===== src/rtl/aes_round_ctrl.sv =====
// Iterative AES encryption round sequencer: owns the cipher state, applies AddRoundKey,
// and drives a shared external round datapath once per round.
module aes_round_ctrl #(
  parameter int NR     = 10,
  parameter int DP_LAT = 1
) (
  input  logic         clk,
  input  logic         rst,
  input  logic         in_valid,
  output logic         in_ready,
  input  logic [127:0] in_data,
  output logic [3:0]   rk_idx,
  input  logic [127:0] rk,
  output logic [127:0] dp_in,
  output logic         dp_start,
  output logic         dp_last,
  input  logic [127:0] dp_out,
  output logic         out_valid,
  input  logic         out_ready,
  output logic [127:0] out_data,
  output logic         busy,
  output logic [3:0]   round
);

  typedef enum logic [1:0] {IDLE, ISSUE, WAIT, DONE} fsm_t;

  localparam logic [3:0] LAST      = 4'(NR);
  localparam bit         NO_WAIT   = (DP_LAT == 0);
  localparam logic [2:0] WAIT_INIT = (DP_LAT > 0) ? 3'(DP_LAT - 1) : 3'd0;

  fsm_t         fsm;
  logic [127:0] state_reg;
  logic [2:0]   wait_cnt;
  logic         capture;
  logic [127:0] next_state;

  // The datapath sees the held cipher state directly, so dp_in is stable for the whole round.
  assign dp_in = state_reg;

  always_comb begin
    capture    = ((fsm == ISSUE) && NO_WAIT) || ((fsm == WAIT) && (wait_cnt == 3'd0));
    next_state = dp_out ^ rk;
  end

  always_ff @(posedge clk) begin
    if (!rst) begin
      fsm       <= IDLE;
      state_reg <= '0;
      out_data  <= '0;
      round     <= '0;
      rk_idx    <= '0;
      wait_cnt  <= '0;
      dp_start  <= 1'b0;
      dp_last   <= 1'b0;
      out_valid <= 1'b0;
      busy      <= 1'b0;
      in_ready  <= 1'b1;
    end else begin
      dp_start <= 1'b0;
      case (fsm)
        IDLE: begin
          if (in_valid && in_ready) begin
            state_reg <= in_data ^ rk;
            round     <= 4'd1;
            rk_idx    <= 4'd1;
            dp_start  <= 1'b1;
            dp_last   <= (LAST == 4'd1);
            busy      <= 1'b1;
            in_ready  <= 1'b0;
            fsm       <= ISSUE;
          end
        end
        ISSUE: begin
          if (!NO_WAIT) begin
            wait_cnt <= WAIT_INIT;
            fsm      <= WAIT;
          end
        end
        WAIT: begin
          if (wait_cnt != 3'd0) wait_cnt <= wait_cnt - 3'd1;
        end
        DONE: begin
          if (out_ready) begin
            out_valid <= 1'b0;
            round     <= '0;
            rk_idx    <= '0;
            busy      <= 1'b0;
            in_ready  <= 1'b1;
            fsm       <= IDLE;
          end
        end
        default: fsm <= IDLE;
      endcase

      // Capture overrides the per-state transitions above: it ends the round.
      if (capture) begin
        state_reg <= next_state;
        if (round == LAST) begin
          out_data  <= next_state;
          out_valid <= 1'b1;
          dp_last   <= 1'b0;
          fsm       <= DONE;
        end else begin
          round    <= round + 4'd1;
          rk_idx   <= round + 4'd1;
          dp_start <= 1'b1;
          dp_last  <= ((round + 4'd1) == LAST);
          fsm      <= ISSUE;
        end
      end
    end
  end

endmodule

===== config.mk =====
export PLATFORM = ihp-sg13g2
export DESIGN_NAME = aes_round_ctrl
export DESIGN_NICKNAME = d
export VERILOG_FILES = /design/src/rtl/aes_round_ctrl.sv
export SDC_FILE = /design/constraint.sdc
export NUM_CORES = 1
export LEC_CHECK = 0
export BUFFER_PORTS_ARGS = -buffer_cell sg13g2_buf_4
export CAP_MARGIN = 20
export CORE_ASPECT_RATIO = 0.6
export CORE_UTILIZATION = 45
export DETAILED_ROUTE_END_ITERATION = 12
export PLACE_DENSITY = 0.82
export SLEW_MARGIN = 20
export SYNTH_ARGS = -nofsm -noshare
export SYNTH_HDL_FRONTEND = slang
export SYNTH_SLANG_ARGS = --single-unit

===== constraint.sdc =====
create_clock -name clk -period 1.2 [get_ports clk]
set_input_delay 0 -clock clk [delete_from_list [all_inputs] [get_ports clk]]
set_output_delay 0 -clock clk [all_outputs]
set_load 0.02 [all_outputs]

# Word level (Yosys, flattened, before mapping)
# Index checks and enable logic that the tools add are counted.
totals:
  inputBits: 388
  word_cells: 77
  ff_bits: 274
op_classes:
  reduce_logical: 15
  mux: 37
  n_bitwise: 2
  eq_ne: 10
  add_sub_neg: 2
ops:
  columns: ["cell", "count"]
  rows:
  - ["128-bit 2-to-1 mux", 3]
  - ["128-bit bitwise XOR", 2]
  - ["4-bit 2-to-1 mux", 8]
  - ["4-bit one-hot mux with 2 select lines", 2]
  - ["1-bit 2-to-1 mux", 15]
  - ["4-bit == test (second input constant)", 2]
  - ["2-bit 2-to-1 mux", 4]
  - ["2-bit nonzero test", 4]
  - ["3-bit != test (second input constant)", 2]
  - ["2-bit one-hot mux with 3 select lines", 1]
  - ["3-bit one-hot mux with 2 select lines", 1]
  - ["2-bit AND reduction", 3]
  - ["3-bit AND reduction", 2]
  - ["4-bit by 1-bit adder with 4-bit output (second input constant)", 1]
  - ["2-bit == test (second input constant)", 2]
  - ["2-bit != test (second input constant)", 2]
  - ["1-bit one-hot mux with 2 select lines", 2]
  - ["4-bit nonzero test", 1]
  - ["3-bit logical NOT", 1]
  - ["3-bit 2-to-1 mux", 1]
  - ["3-bit nonzero test", 1]
  - ["3-bit by 1-bit subtractor with 3-bit output (second input constant)", 1]
  - ["2-bit by 1-bit == test with 1-bit output (second input constant)", 1]
  - ["1-bit logical AND", 2]
  - ["2 further kinds", 2]

# Logic depth before layout (Yosys ltp)
# Gate-level depths: netlist of run 1.
depth:
  depth_word: 5
  ltp_mapped: 8
  ltp_nobuf: 4

# Worst setup path before layout of run 1
# Ideal clock, no wire load.
synth_path:
  kind: "reg2reg"
  from: "reg round[1]"
  to: "reg out_data[0]"
  synth_period_minus_slack_ps: 1099
  n_path_buf: 4
  t_arrival_ps: 971
  slack_ps: 101
  required_ps: 1072
  stages_incl_launch_ff: 9
  cell_sequence: "dfrbpq_1 > buf_8 > nor2b_2 > and2_1 > buf_8 > buf_16 > buf_16 > a21oi_2 > nor3_2"
synth_between:
  elab_chain_cells: 2
synth_lines:
  columns: ["item", "line_no", "text"]
  rows:
  - ["from (decl)", "22", "output logic [3:0] round"]
  - ["from (signal assigned)", "104", "round <= round + 4'd1;"]
  - ["4-bit == test", "98", "if (round == LAST) begin"]
  - ["2-bit AND reduction (no line)", null, null]
  - ["to (signal assigned)", "99", "out_data <= next_state;"]
  - ["to (decl)", "20", "output logic [127:0] out_data,"]
# Every way passes these cells.
# A chain may end at the register's enable or synchronous reset.

# Worst setup path in the final report of run 1
layout_path:
  from: "reg fsm[0]"
  to: "reg state_reg[18], in the netlist dp_in[18]"
layout_between:
  elab_chain_cells: 4
  elab_cells_between_ends: 7
  classes_between: "eq/ne (1); mux (1); reduce/logical (5)"
layout_lines:
  columns: ["item", "line_no", "text"]
  rows:
  - ["from (decl)", "31", "fsm_t fsm;"]
  - ["from (signal assigned)", "47", "fsm <= IDLE;"]
  - ["from (signal assigned)", "70", "fsm <= ISSUE;"]
  - ["from (signal assigned)", "76", "fsm <= WAIT;"]
  - ["2-bit == test", "41", "capture = ((fsm == ISSUE) && NO_WAIT) || ((fsm == WAIT) && (wait_cnt == 3'd0));"]
  - ["1-bit logical AND", "41", null]
  - ["2-bit nonzero test (no line)", null, null]
  - ["2-bit AND reduction (no line)", null, null]
  - ["to (signal assigned)", "63", "state_reg <= in_data ^ rk;"]
  - ["to (signal assigned)", "97", "state_reg <= next_state;"]
  - ["to (decl)", "32", "logic [127:0] state_reg;"]
# Several ways; a longest one is shown, not always the timed one.

==> impl_metrics.tcl, run 1 <==
set metrics [dict create \
    outcome "finished, final reports clean" \
    final_cells 3124 \
    max_slew.worst_pin.slew_ns 0.2729 \
    ios 657 \
    dp_cells 2910 \
    crit_path_max_fanout 8 \
    cts_tree "done" \
    drcViolationCount 0 \
    wl_metal3_mm 40.24 \
    synthDistinctLibCells 31 \
    pwr_density_cell_nw_per_um2 614.3 \
    wl_metal4_mm 6.800 \
    finalMaxSlewViolations 0 \
    chipWidth_um 388.7 \
    core_area_um2 73450 \
    num_vias 19000 \
    synth.top_cell.area_share_pct 39.73 \
    multi_input_area_um2 16500 \
    timing.rr.end "dp_in[18]" \
    portBuffers 656 \
    setup_viol 0 \
    rrSetupSlack_ns 0.001 \
    filler_cell_count 3113 \
    avgRoutedWirePerCell_um 34.69 \
    drv_fanout 0 \
    slew_headroom_pct 89.11 \
    wirelength_metal2_mm 61.24 \
    diodes 0 \
    fmax_mhz 834.3 \
    areaGrowthSynthToFinish_pct 50.03 \
    finish.net_count 3508 \
    required_ns 1.34 \
    synth_top_area_cell "dfrbpq_1" \
    synthTopCellsByArea "dfrbpq_1 40%, xor2_1 11%, nor3_2 8.3%, a21oi_2 6.9%, a21oi_1 6.4%" \
    cts_made_buffers 44 \
    cts.sinks 274 \
    max-vdd-ir-drop_v 0.01356 \
    crit_type "register to register" \
    r2r_start "fsm[0]" \
    die-area_um2 96110 \
    fp.dieH_um 247.2 \
    ys_seq_area_share_pct 39.73 \
    cp_slowest_stage_delay_ns 0.21 \
    reg2reg_depth 8 \
    fin_skew_ns 0.007522 \
    path_buf_inv 4 \
    postSynthCellCount 1833 \
    drtPass1Iterations 5 \
    period_minus_slack_ns 1.199 \
    clk_latency_ns 0.27 \
    well_tap_count 0 \
    grt_pass1_wl_mm 154.5 \
    power_leakage_uw 1.968 \
    whs_ns 0.03365 \
    netlist_area_um2 33780 \
    cpMaxStageDelayCell "dfrbpq_2" \
    grt_max_degree 9 \
    place_congestion 0.5383 \
    crit_top_cell "buf_4" \
    top_layer_used "Metal5" \
    htreeDepth 3 \
    cp_cell_sequence "nand3b_1 -> buf_2 -> buf_8 -> buf_4 -> buf_4 -> nor3_2 -> or3_1 -> a21oi_1" \
    arrival_ns 1.34 \
    ys_warn_count 1 \
    cp-start-kind "register" \
    rsz0062_at_grt "yes" \
    antenna_found_initial 0 \
    grt_pass1_vias 19070 \
    cap_violations 0 \
    floorplan.initialDensity_pct 46.00 \
    initialDrtViolationCount 1753 \
    min_to "dp_in[83]" \
    grt_overflow_total 0 \
    grt_usage_pct 13.93 \
    std_cell_rows 55 \
    dp_hpwl_mm 86.09 \
    routed_via_density 6.083 \
    ys_ff_latch 274 \
    clockRootBuffer "buf_16" \
    holdCritStartpoint "rk[83]" \
    crit_path_end_kind "register" \
    ant_nets 0 \
    drive_above_1_share_pct 42.48 \
    routed_wl_mm 108.4 \
    path_delay_family "buffers and inverters" \
    final-hold-violation-count 0 \
    whs_path_depth 4 \
    cts_buffer_depth 3 \
    syn_area_per_cell_um2 18.43 \
    min_period_over_period_pct 99.88 \
    seqCellArea_um2 13430 \
    clk_pin_slew_worst_paths_ns 0.03 \
    hold_path_class "primary input to register" \
]
-- cells by family (layout without fill, tap and decap cells) --
| kind of cell | Yosys count | in the layout | share of synthesized area, % |
|---|---|---|---|
| AOI/OAI and AO/OA | 415 | 415 | 13.86 |
| xor gates and xnor gates | 258 | 258 | 11.08 |
| buffers and inverters | 197 | 1215 | 12.49 |
| DFF | 274 | 274 | 39.73 |
| other | 1 | 274 | 0.02148 |
| and+or+nand+nor | 688 | 688 | 22.82 |
-- worst min-delay path, delay by kind of cell --
kind,cells,cell delay (ns)
XOR/XNOR,1,0.10
buffers and inverters,1,0.06
AND/OR/NAND/NOR,1,0.05
AO/OA/AOI/OAI,1,0.05
-- sequential cells by signal, summed over array words and instances (netlist names) --
signal,count
dp_start,1
wait_cnt,3
in_ready,1
dp_last,1
out_data,128
round,4
dp_in,128
rk_idx,4
fsm,2
out_valid,1
busy,1
-- worst max path at each step --
stage / from / to / slack, ns / cells after the start
finish: fsm[0] / dp_in[18] / 0.001 / 8
CTS: wait_cnt[1] / out_data[69] / -0.02 / 7
floorplan: round[1] / out_data[0] / 0.10 / 8
global route: fsm[0] / dp_in[18] / -0.06 / 8
detailed placement: fsm[0] / dp_in[15] / -0.11 / 7
global placement: fsm[0] / dp_in[13] / -0.04 / 7
-- repair_timing --
item / CTS / global route
endpoints found under the setup margin: 186 / 228
gates resized for setup: 22 / 132
gates cloned: 0 / 0
hold buffers: 152 / 1
pin swaps: 4 / 19
hold endpoints to repair: 104 / 1
setup buffers: 7 / 5
-- cell type report --
class	count	share of cell area [%]
Timing Repair Buffer	1158	32.46
Inverter	7	0.07875
Tie cell	274	3.923
Multi-Input combinational cell	1361	32.56
Clock buffer	50	4.475
Sequential cell	274	26.50
-- Yosys cell counts (all sizes together) --
master  count
nor2b       6
dfrbpq    274
a22oi       1
buf       190
xor2      256
nor3      385
nor2        9
a221oi      6
and3        1
nand3b      1
a21oi     397
and2        3
inv         7
nand4       3
a21o        3
o21ai       8
nand2     143
or3       128
nand3       8
or2         1
tiehi       1
xnor2       2
-- report_power, final --
group          switching [µW]  total [µW]  internal (µW)
clock                    3060        9120           6060
sequential                362       13900          13500
combinational            4060        8130           4080
total                    7470       31100          23700
-- stage by stage --
stage | instance area [µm²] | util, % | setup slack [ns] | total power [µW] | setup TNS, ns
after floorplan | 35770 | - | 0.1011 | 18340 | 0
after global placement | 45010 | 61.28 | -0.03883 | 20850 | -0.7358
after detailed placement | 45010 | 61.29 | -0.1124 | 21060 | -4.172
final | 50690 | 69.01 | 0.001402 | 31140 | 0
after CTS | 49950 | 68.01 | -0.02364 | 30640 | -0.07421
after global routing | 50690 | 69.01 | -0.06073 | 32050 | -1.179
-- layer usage --
layer,track usage (%),vias to the layer above
Metal3,19.20,908
Metal1,-,8896
Metal5,0.05354,-
Metal4,1.189,9
Metal2,37.06,9189
-- cell usage in the layout, fill, tap and decap left out, types with 4 or more instances in the layout --
cell             n
nor3_2         213
o21ai_1          8
nor3_1         172
inv_1            6
a21oi_1        230
nand3_1          8
tiehi          274
buf_4          700
a21oi_2        167
buf_8           82
nor2_1           6
nand2_1        137
buf_16          52
buf_2           91
nand2_2          6
or3_1          128
xor2_1         256
dfrbpq_1       268
nor2b_2          4
buf_1          130
a221oi_1         6
dlygate4sd3_1  153
dfrbpq_2         6
(Power assumes the default switching activity.)
==> inputs of run 2 (changes only) <==
CORE_UTILIZATION = 43   (was 45)
PLACE_DENSITY = 0.8   (was 0.82)
==> impl_metrics.tcl, run 2 (same netlist as run 1, synthesis figures left out) <==
set metrics [dict create \
    cts_buffer_depth 3 \
    rrSetupSlack_ns -0.04 \
    power_leakage_uw 2.208 \
    routed_via_density 6.035 \
    fp.dieH_um 252.1 \
    core_area_um2 77880 \
    chipWidth_um 396.9 \
    avgRoutedWirePerCell_um 34.64 \
    max-vdd-ir-drop_v 0.01121 \
    final_common_cell "buf_4" \
    grt_max_degree 9 \
    drtPass1Iterations 5 \
    htreeDepth 3 \
    floorplan.initialDensity_pct 43.38 \
    num_vias 18920 \
    fin_skew_ns 0.01271 \
    final-hold-violation-count 0 \
    portBuffers 656 \
    cts.sinks 274 \
    grt_pass1_vias 19090 \
    clk_pin_slew_worst_paths_ns 0.03 \
    crit_type "register to register" \
    arrival_ns 1.38 \
    min_period_over_period_pct 103.2 \
    std_cell_rows 57 \
    setup_viol 4 \
    crit_path_end_kind "register" \
    cts_made_buffers 44 \
    period_minus_slack_ns 1.238 \
    pwr_density_cell_nw_per_um2 611.2 \
    hold_path_class "primary input to register" \
    dp_hpwl_mm 84.78 \
    drv_fanout 0 \
    routed_wl_mm 108.6 \
    finalMaxSlewViolations 0 \
    slew_headroom_pct 89.23 \
    fmax_mhz 807.5 \
    grt_overflow_total 0 \
    timing.rr.end "dp_in[119]" \
    fin_ws_ns -0.03838 \
    initialDrtViolationCount 1600 \
    cap_violations 0 \
    clockRootBuffer "buf_16" \
    antenna_found_initial 0 \
    place_congestion 0.5305 \
    rsz0062_at_grt "yes" \
    cts_tree "done" \
    finish.net_count 3519 \
    layout_common_cells "705 x buf_4, 274 x tiehi, 269 x dfrbpq_1" \
    drive_above_1_share_pct 42.84 \
    reg2reg_depth 7 \
    ios 657 \
    filler_cell_count 3470 \
    outcome "finished with violations" \
    ant_nets 0 \
    required_ns 1.34 \
    dp_slack_ns -0.3070 \
    areaGrowthSynthToFinish_pct 51.99 \
    die-area_um2 100100 \
    clk_latency_ns 0.27 \
    whs_ns 0.03794 \
    violations "negative setup slack" \
    critPathCapture "dp_in[119]" \
    crit_path_max_fanout 8 \
    drcViolationCount 0 \
    grt_pass1_wl_mm 156.6 \
    r2r_start "fsm[0]" \
    grt_usage_pct 13.57 \
    startpoint "fsm[0]" \
    well_tap_count 0 \
    cp-start-kind "register" \
    diodes 0 \
    max_slew.worst_pin.slew_ns 0.2700 \
]
[run 2: cell types whose count changed in the layout (fill, tap and decap cells not counted), moves of 3 or more]
cell,delta
buf_4,+5
buf_8,+9
buf_2,-14
nor3_1,-12
buf_1,-15
buf_16,+3
dlygate4sd3_1,+23
a21oi_1,-4
nor3_2,+12
a21oi_2,+4
[run 2: worst min-delay path by stage]
stage                           start           end  slack, ns  cells after the start
final                           rk[5]      dp_in[5]       0.04                      4
after global routing           rk[22]  out_data[22]      0.003                      4
after CTS                 dp_out[125]    dp_in[125]    0.00002                      4
after detailed placement          rst   wait_cnt[2]       0.18                      3
after global placement            rst   wait_cnt[2]       0.17                      3
after floorplan                   rst   wait_cnt[2]       0.09                      2
[run 2: timing repair]
| item | 4_1_cts | 5_1_grt |
|---|---|---|
| resized for setup | 30 | 149 |
| setup buffers | 7 | 3 |
| hold buffers | 175 | 1 |
| hold endpoints to repair | 119 | 1 |
| endpoints found under the setup margin | 101 | 200 |
| pin swaps | 3 | 21 |
[run 2: where the power goes]
group          switching (µW)  internal, µW
Combinational            4050          4270
Sequential                366         13500
Clock                    3110          6060
Total                    7530         23900
[run 2: per-layer routing]
metal / wire (µm) / global-route usage [%] / vias to the layer above
Metal1: - / - / 8931
Metal3: 40400 / 18.45 / 860
Metal5: 37 / 0 / -
Metal4: 6384 / 0.7342 / 6
Metal2: 61760 / 37.12 / 9123
[run 2: worst max-delay path, stage by stage (launching register included)]
cell and delay, ns:
dfrbpq_2 0.21, nand3b_1 0.19, buf_4 0.15, buf_4 0.11, buf_1 0.11, nor3_1 0.17, or3_1 0.13, a21oi_2 0.05
[run 2: area by class of cell]
type	count	area, µm²	area share (%)
clock buffer	50	2268	4.417
inverter	7	38.10	0.07420
sequential	274	13430	26.16
timing repair buffer	1169	17010	33.13
multi-input combinational	1361	16610	32.34
tie	274	1989	3.873
[run 2: through the flow]
| step | TNS [ns] | cells | instance area, µm² | util, % | total power (µW) |
|---|---|---|---|---|---|
| final | -0.05461 | 3135 | 51350 | 65.94 | 31380 |
| after global routing | -0.8346 | 3135 | 51350 | 65.94 | 32330 |
| after CTS | -0.001627 | 3132 | 50410 | 64.74 | 30840 |
| after detailed placement | -6.144 | 2902 | 45080 | 57.89 | 21170 |
| after global placement | -0.2670 | 2898 | 45060 | 57.86 | 20970 |
| after floorplan | 0 | 2106 | 35770 | - | 18340 |
==> inputs of run 3 (changes only) <==
PLACE_DENSITY = 0.65   (was 0.8)
==> impl_metrics.tcl, run 3 (same netlist as run 1, synthesis figures left out) <==
set metrics [dict create \
    outcome "finished, final reports clean" \
    clk_pin_slew_worst_paths_ns 0.02 \
    ios 657 \
    slew_headroom_pct 87.88 \
    num_vias 17750 \
    clk_latency_ns 0.27 \
    fmax_mhz 844.9 \
    layout_common_cells "706 x buf_4, 274 x tiehi, 271 x dfrbpq_1" \
    chipWidth_um 396.9 \
    critPathCapture "out_data[106]" \
    well_tap_count 0 \
    max_slew.worst_pin.slew_ns 0.3039 \
    arrival_ns 1.33 \
    antenna_found_initial 0 \
    period_minus_slack_ns 1.184 \
    hold_path_class "primary input to register" \
    finalMaxSlewViolations 0 \
    holdCritStartpoint "dp_out[51]" \
    filler_cell_count 3825 \
    initialDrtViolationCount 1080 \
    multi_input_area_um2 16540 \
    cts_buffer_depth 3 \
    wirelength_metal2_mm 58.55 \
    clockRootBuffer "buf_16" \
    wl_metal4_mm 2.871 \
    crit_type "primary input to register" \
    place_congestion 0.5320 \
    htreeDepth 3 \
    startpoint "rst" \
    crit_path_max_fanout 8 \
    ant_nets 0 \
    cts_made_buffers 44 \
    grt_pass1_wl_mm 146.8 \
    routed_via_density 5.695 \
    final_common_cell "buf_4" \
    timing.rr.end "dp_in[118]" \
    fin_ws_ns 0.01648 \
    floorplan.initialDensity_pct 43.38 \
    fin_skew_ns 0.007972 \
    r2r_start "fsm[0]" \
    grt_pass1_vias 18410 \
    drv_fanout 0 \
    min_period_over_period_pct 98.63 \
    cts.sinks 274 \
    std_cell_rows 57 \
    cap_violations 0 \
    grt_overflow_total 0 \
    wl_metal3_mm 39.02 \
    areaGrowthSynthToFinish_pct 49.76 \
    fp.dieH_um 252.1 \
    finish.net_count 3500 \
    power_leakage_uw 2.175 \
    crit_path_end_kind "register" \
    setup_viol 0 \
    rrSetupSlack_ns 0.04 \
    portBuffers 656 \
    max-vdd-ir-drop_v 0.01374 \
    routed_wl_mm 100.4 \
    reg2reg_depth 8 \
    required_ns 1.34 \
    drtPass1Iterations 5 \
    drive_above_1_share_pct 42.39 \
    dp_hpwl_mm 83.06 \
    diodes 0 \
    whs_path_depth 4 \
    seqCellArea_um2 13430 \
    core_area_um2 77880 \
    dp_slack_ns -0.1628 \
    final_util_pct 64.97 \
    drcViolationCount 0 \
    grt_usage_pct 12.62 \
    final-hold-violation-count 0 \
    pwr_density_cell_nw_per_um2 610.5 \
    die-area_um2 100100 \
    cts_tree "done" \
    avgRoutedWirePerCell_um 32.23 \
    grt_max_degree 9 \
    cp-start-kind "primary input" \
    rsz0062_at_grt "yes" \
]
-- run 3: cell count changes in the layout (fill, tap and decap cells not counted), sizes merged --
cell | previous run | this run
dlygate4sd3 | 176 | 149
buf | 1043 | 1051
-- run 3: worst max-delay path, stage by stage --
cell and delay (ns):
dlygate4sd3_1 0.39, buf_4 0.10, inv_1 0.12, buf_8 0.13, buf_2 0.14, buf_2 0.11, buf_1 0.23, nor3_2 0.10
-- run 3: repair_timing --
item | 4_1_cts | 5_1_grt
hold buffers | 146 | 3
endpoints found under the setup margin | 44 | 200
cloned | 0 | 0
pin swaps | 2 | 28
setup buffers | 3 | 10
gates resized for setup | 27 | 128
endpoints found under the hold margin | 104 | 3
-- run 3: area by class of cell --
cell class,instances,share of cell area (%)
multi-input combinational,1361,32.69
timing repair buffer,1150,32.28
inverter,7,0.07531
tie,274,3.930
clock buffer,50,4.483
sequential,274,26.54
-- run 3: per-layer routing --
metal | GRT usage (%) | share of wire (%) | vias up
Metal1 | - | - | 8882
Metal2 | 33.94 | 58 | 8481
Metal3 | 17.92 | 39 | 382
Metal4 | 0.2853 | 2.9 | 0
Metal5 | 0 | 0 | -
-- run 3: worst min path at each step --
stage,endpoint
after floorplan,wait_cnt[2]
after global placement,wait_cnt[2]
after detailed placement,wait_cnt[2]
after CTS,dp_in[108]
after global routing,dp_in[108]
final,dp_in[51]
-- run 3: metrics by stage --
stage	hold slack (ns)	total power (µW)	cells	setup TNS [ns]	area, µm²
floorplan	0.08556	18340	2106	0	35770
global route	0.001761	31960	3116	-0.3448	50590
global placement	0.1750	20920	2901	-0.02620	44920
finish	0.03646	30890	3116	0	50590
detailed placement	0.1848	21040	2905	-2.562	44950
CTS	0.0001660	30600	3104	-0.01500	49760
-- run 3: where the power goes --
group | internal, µW | switching, µW
combinational | 4090 | 3860
sequential | 13500 | 335
clock | 6060 | 3020
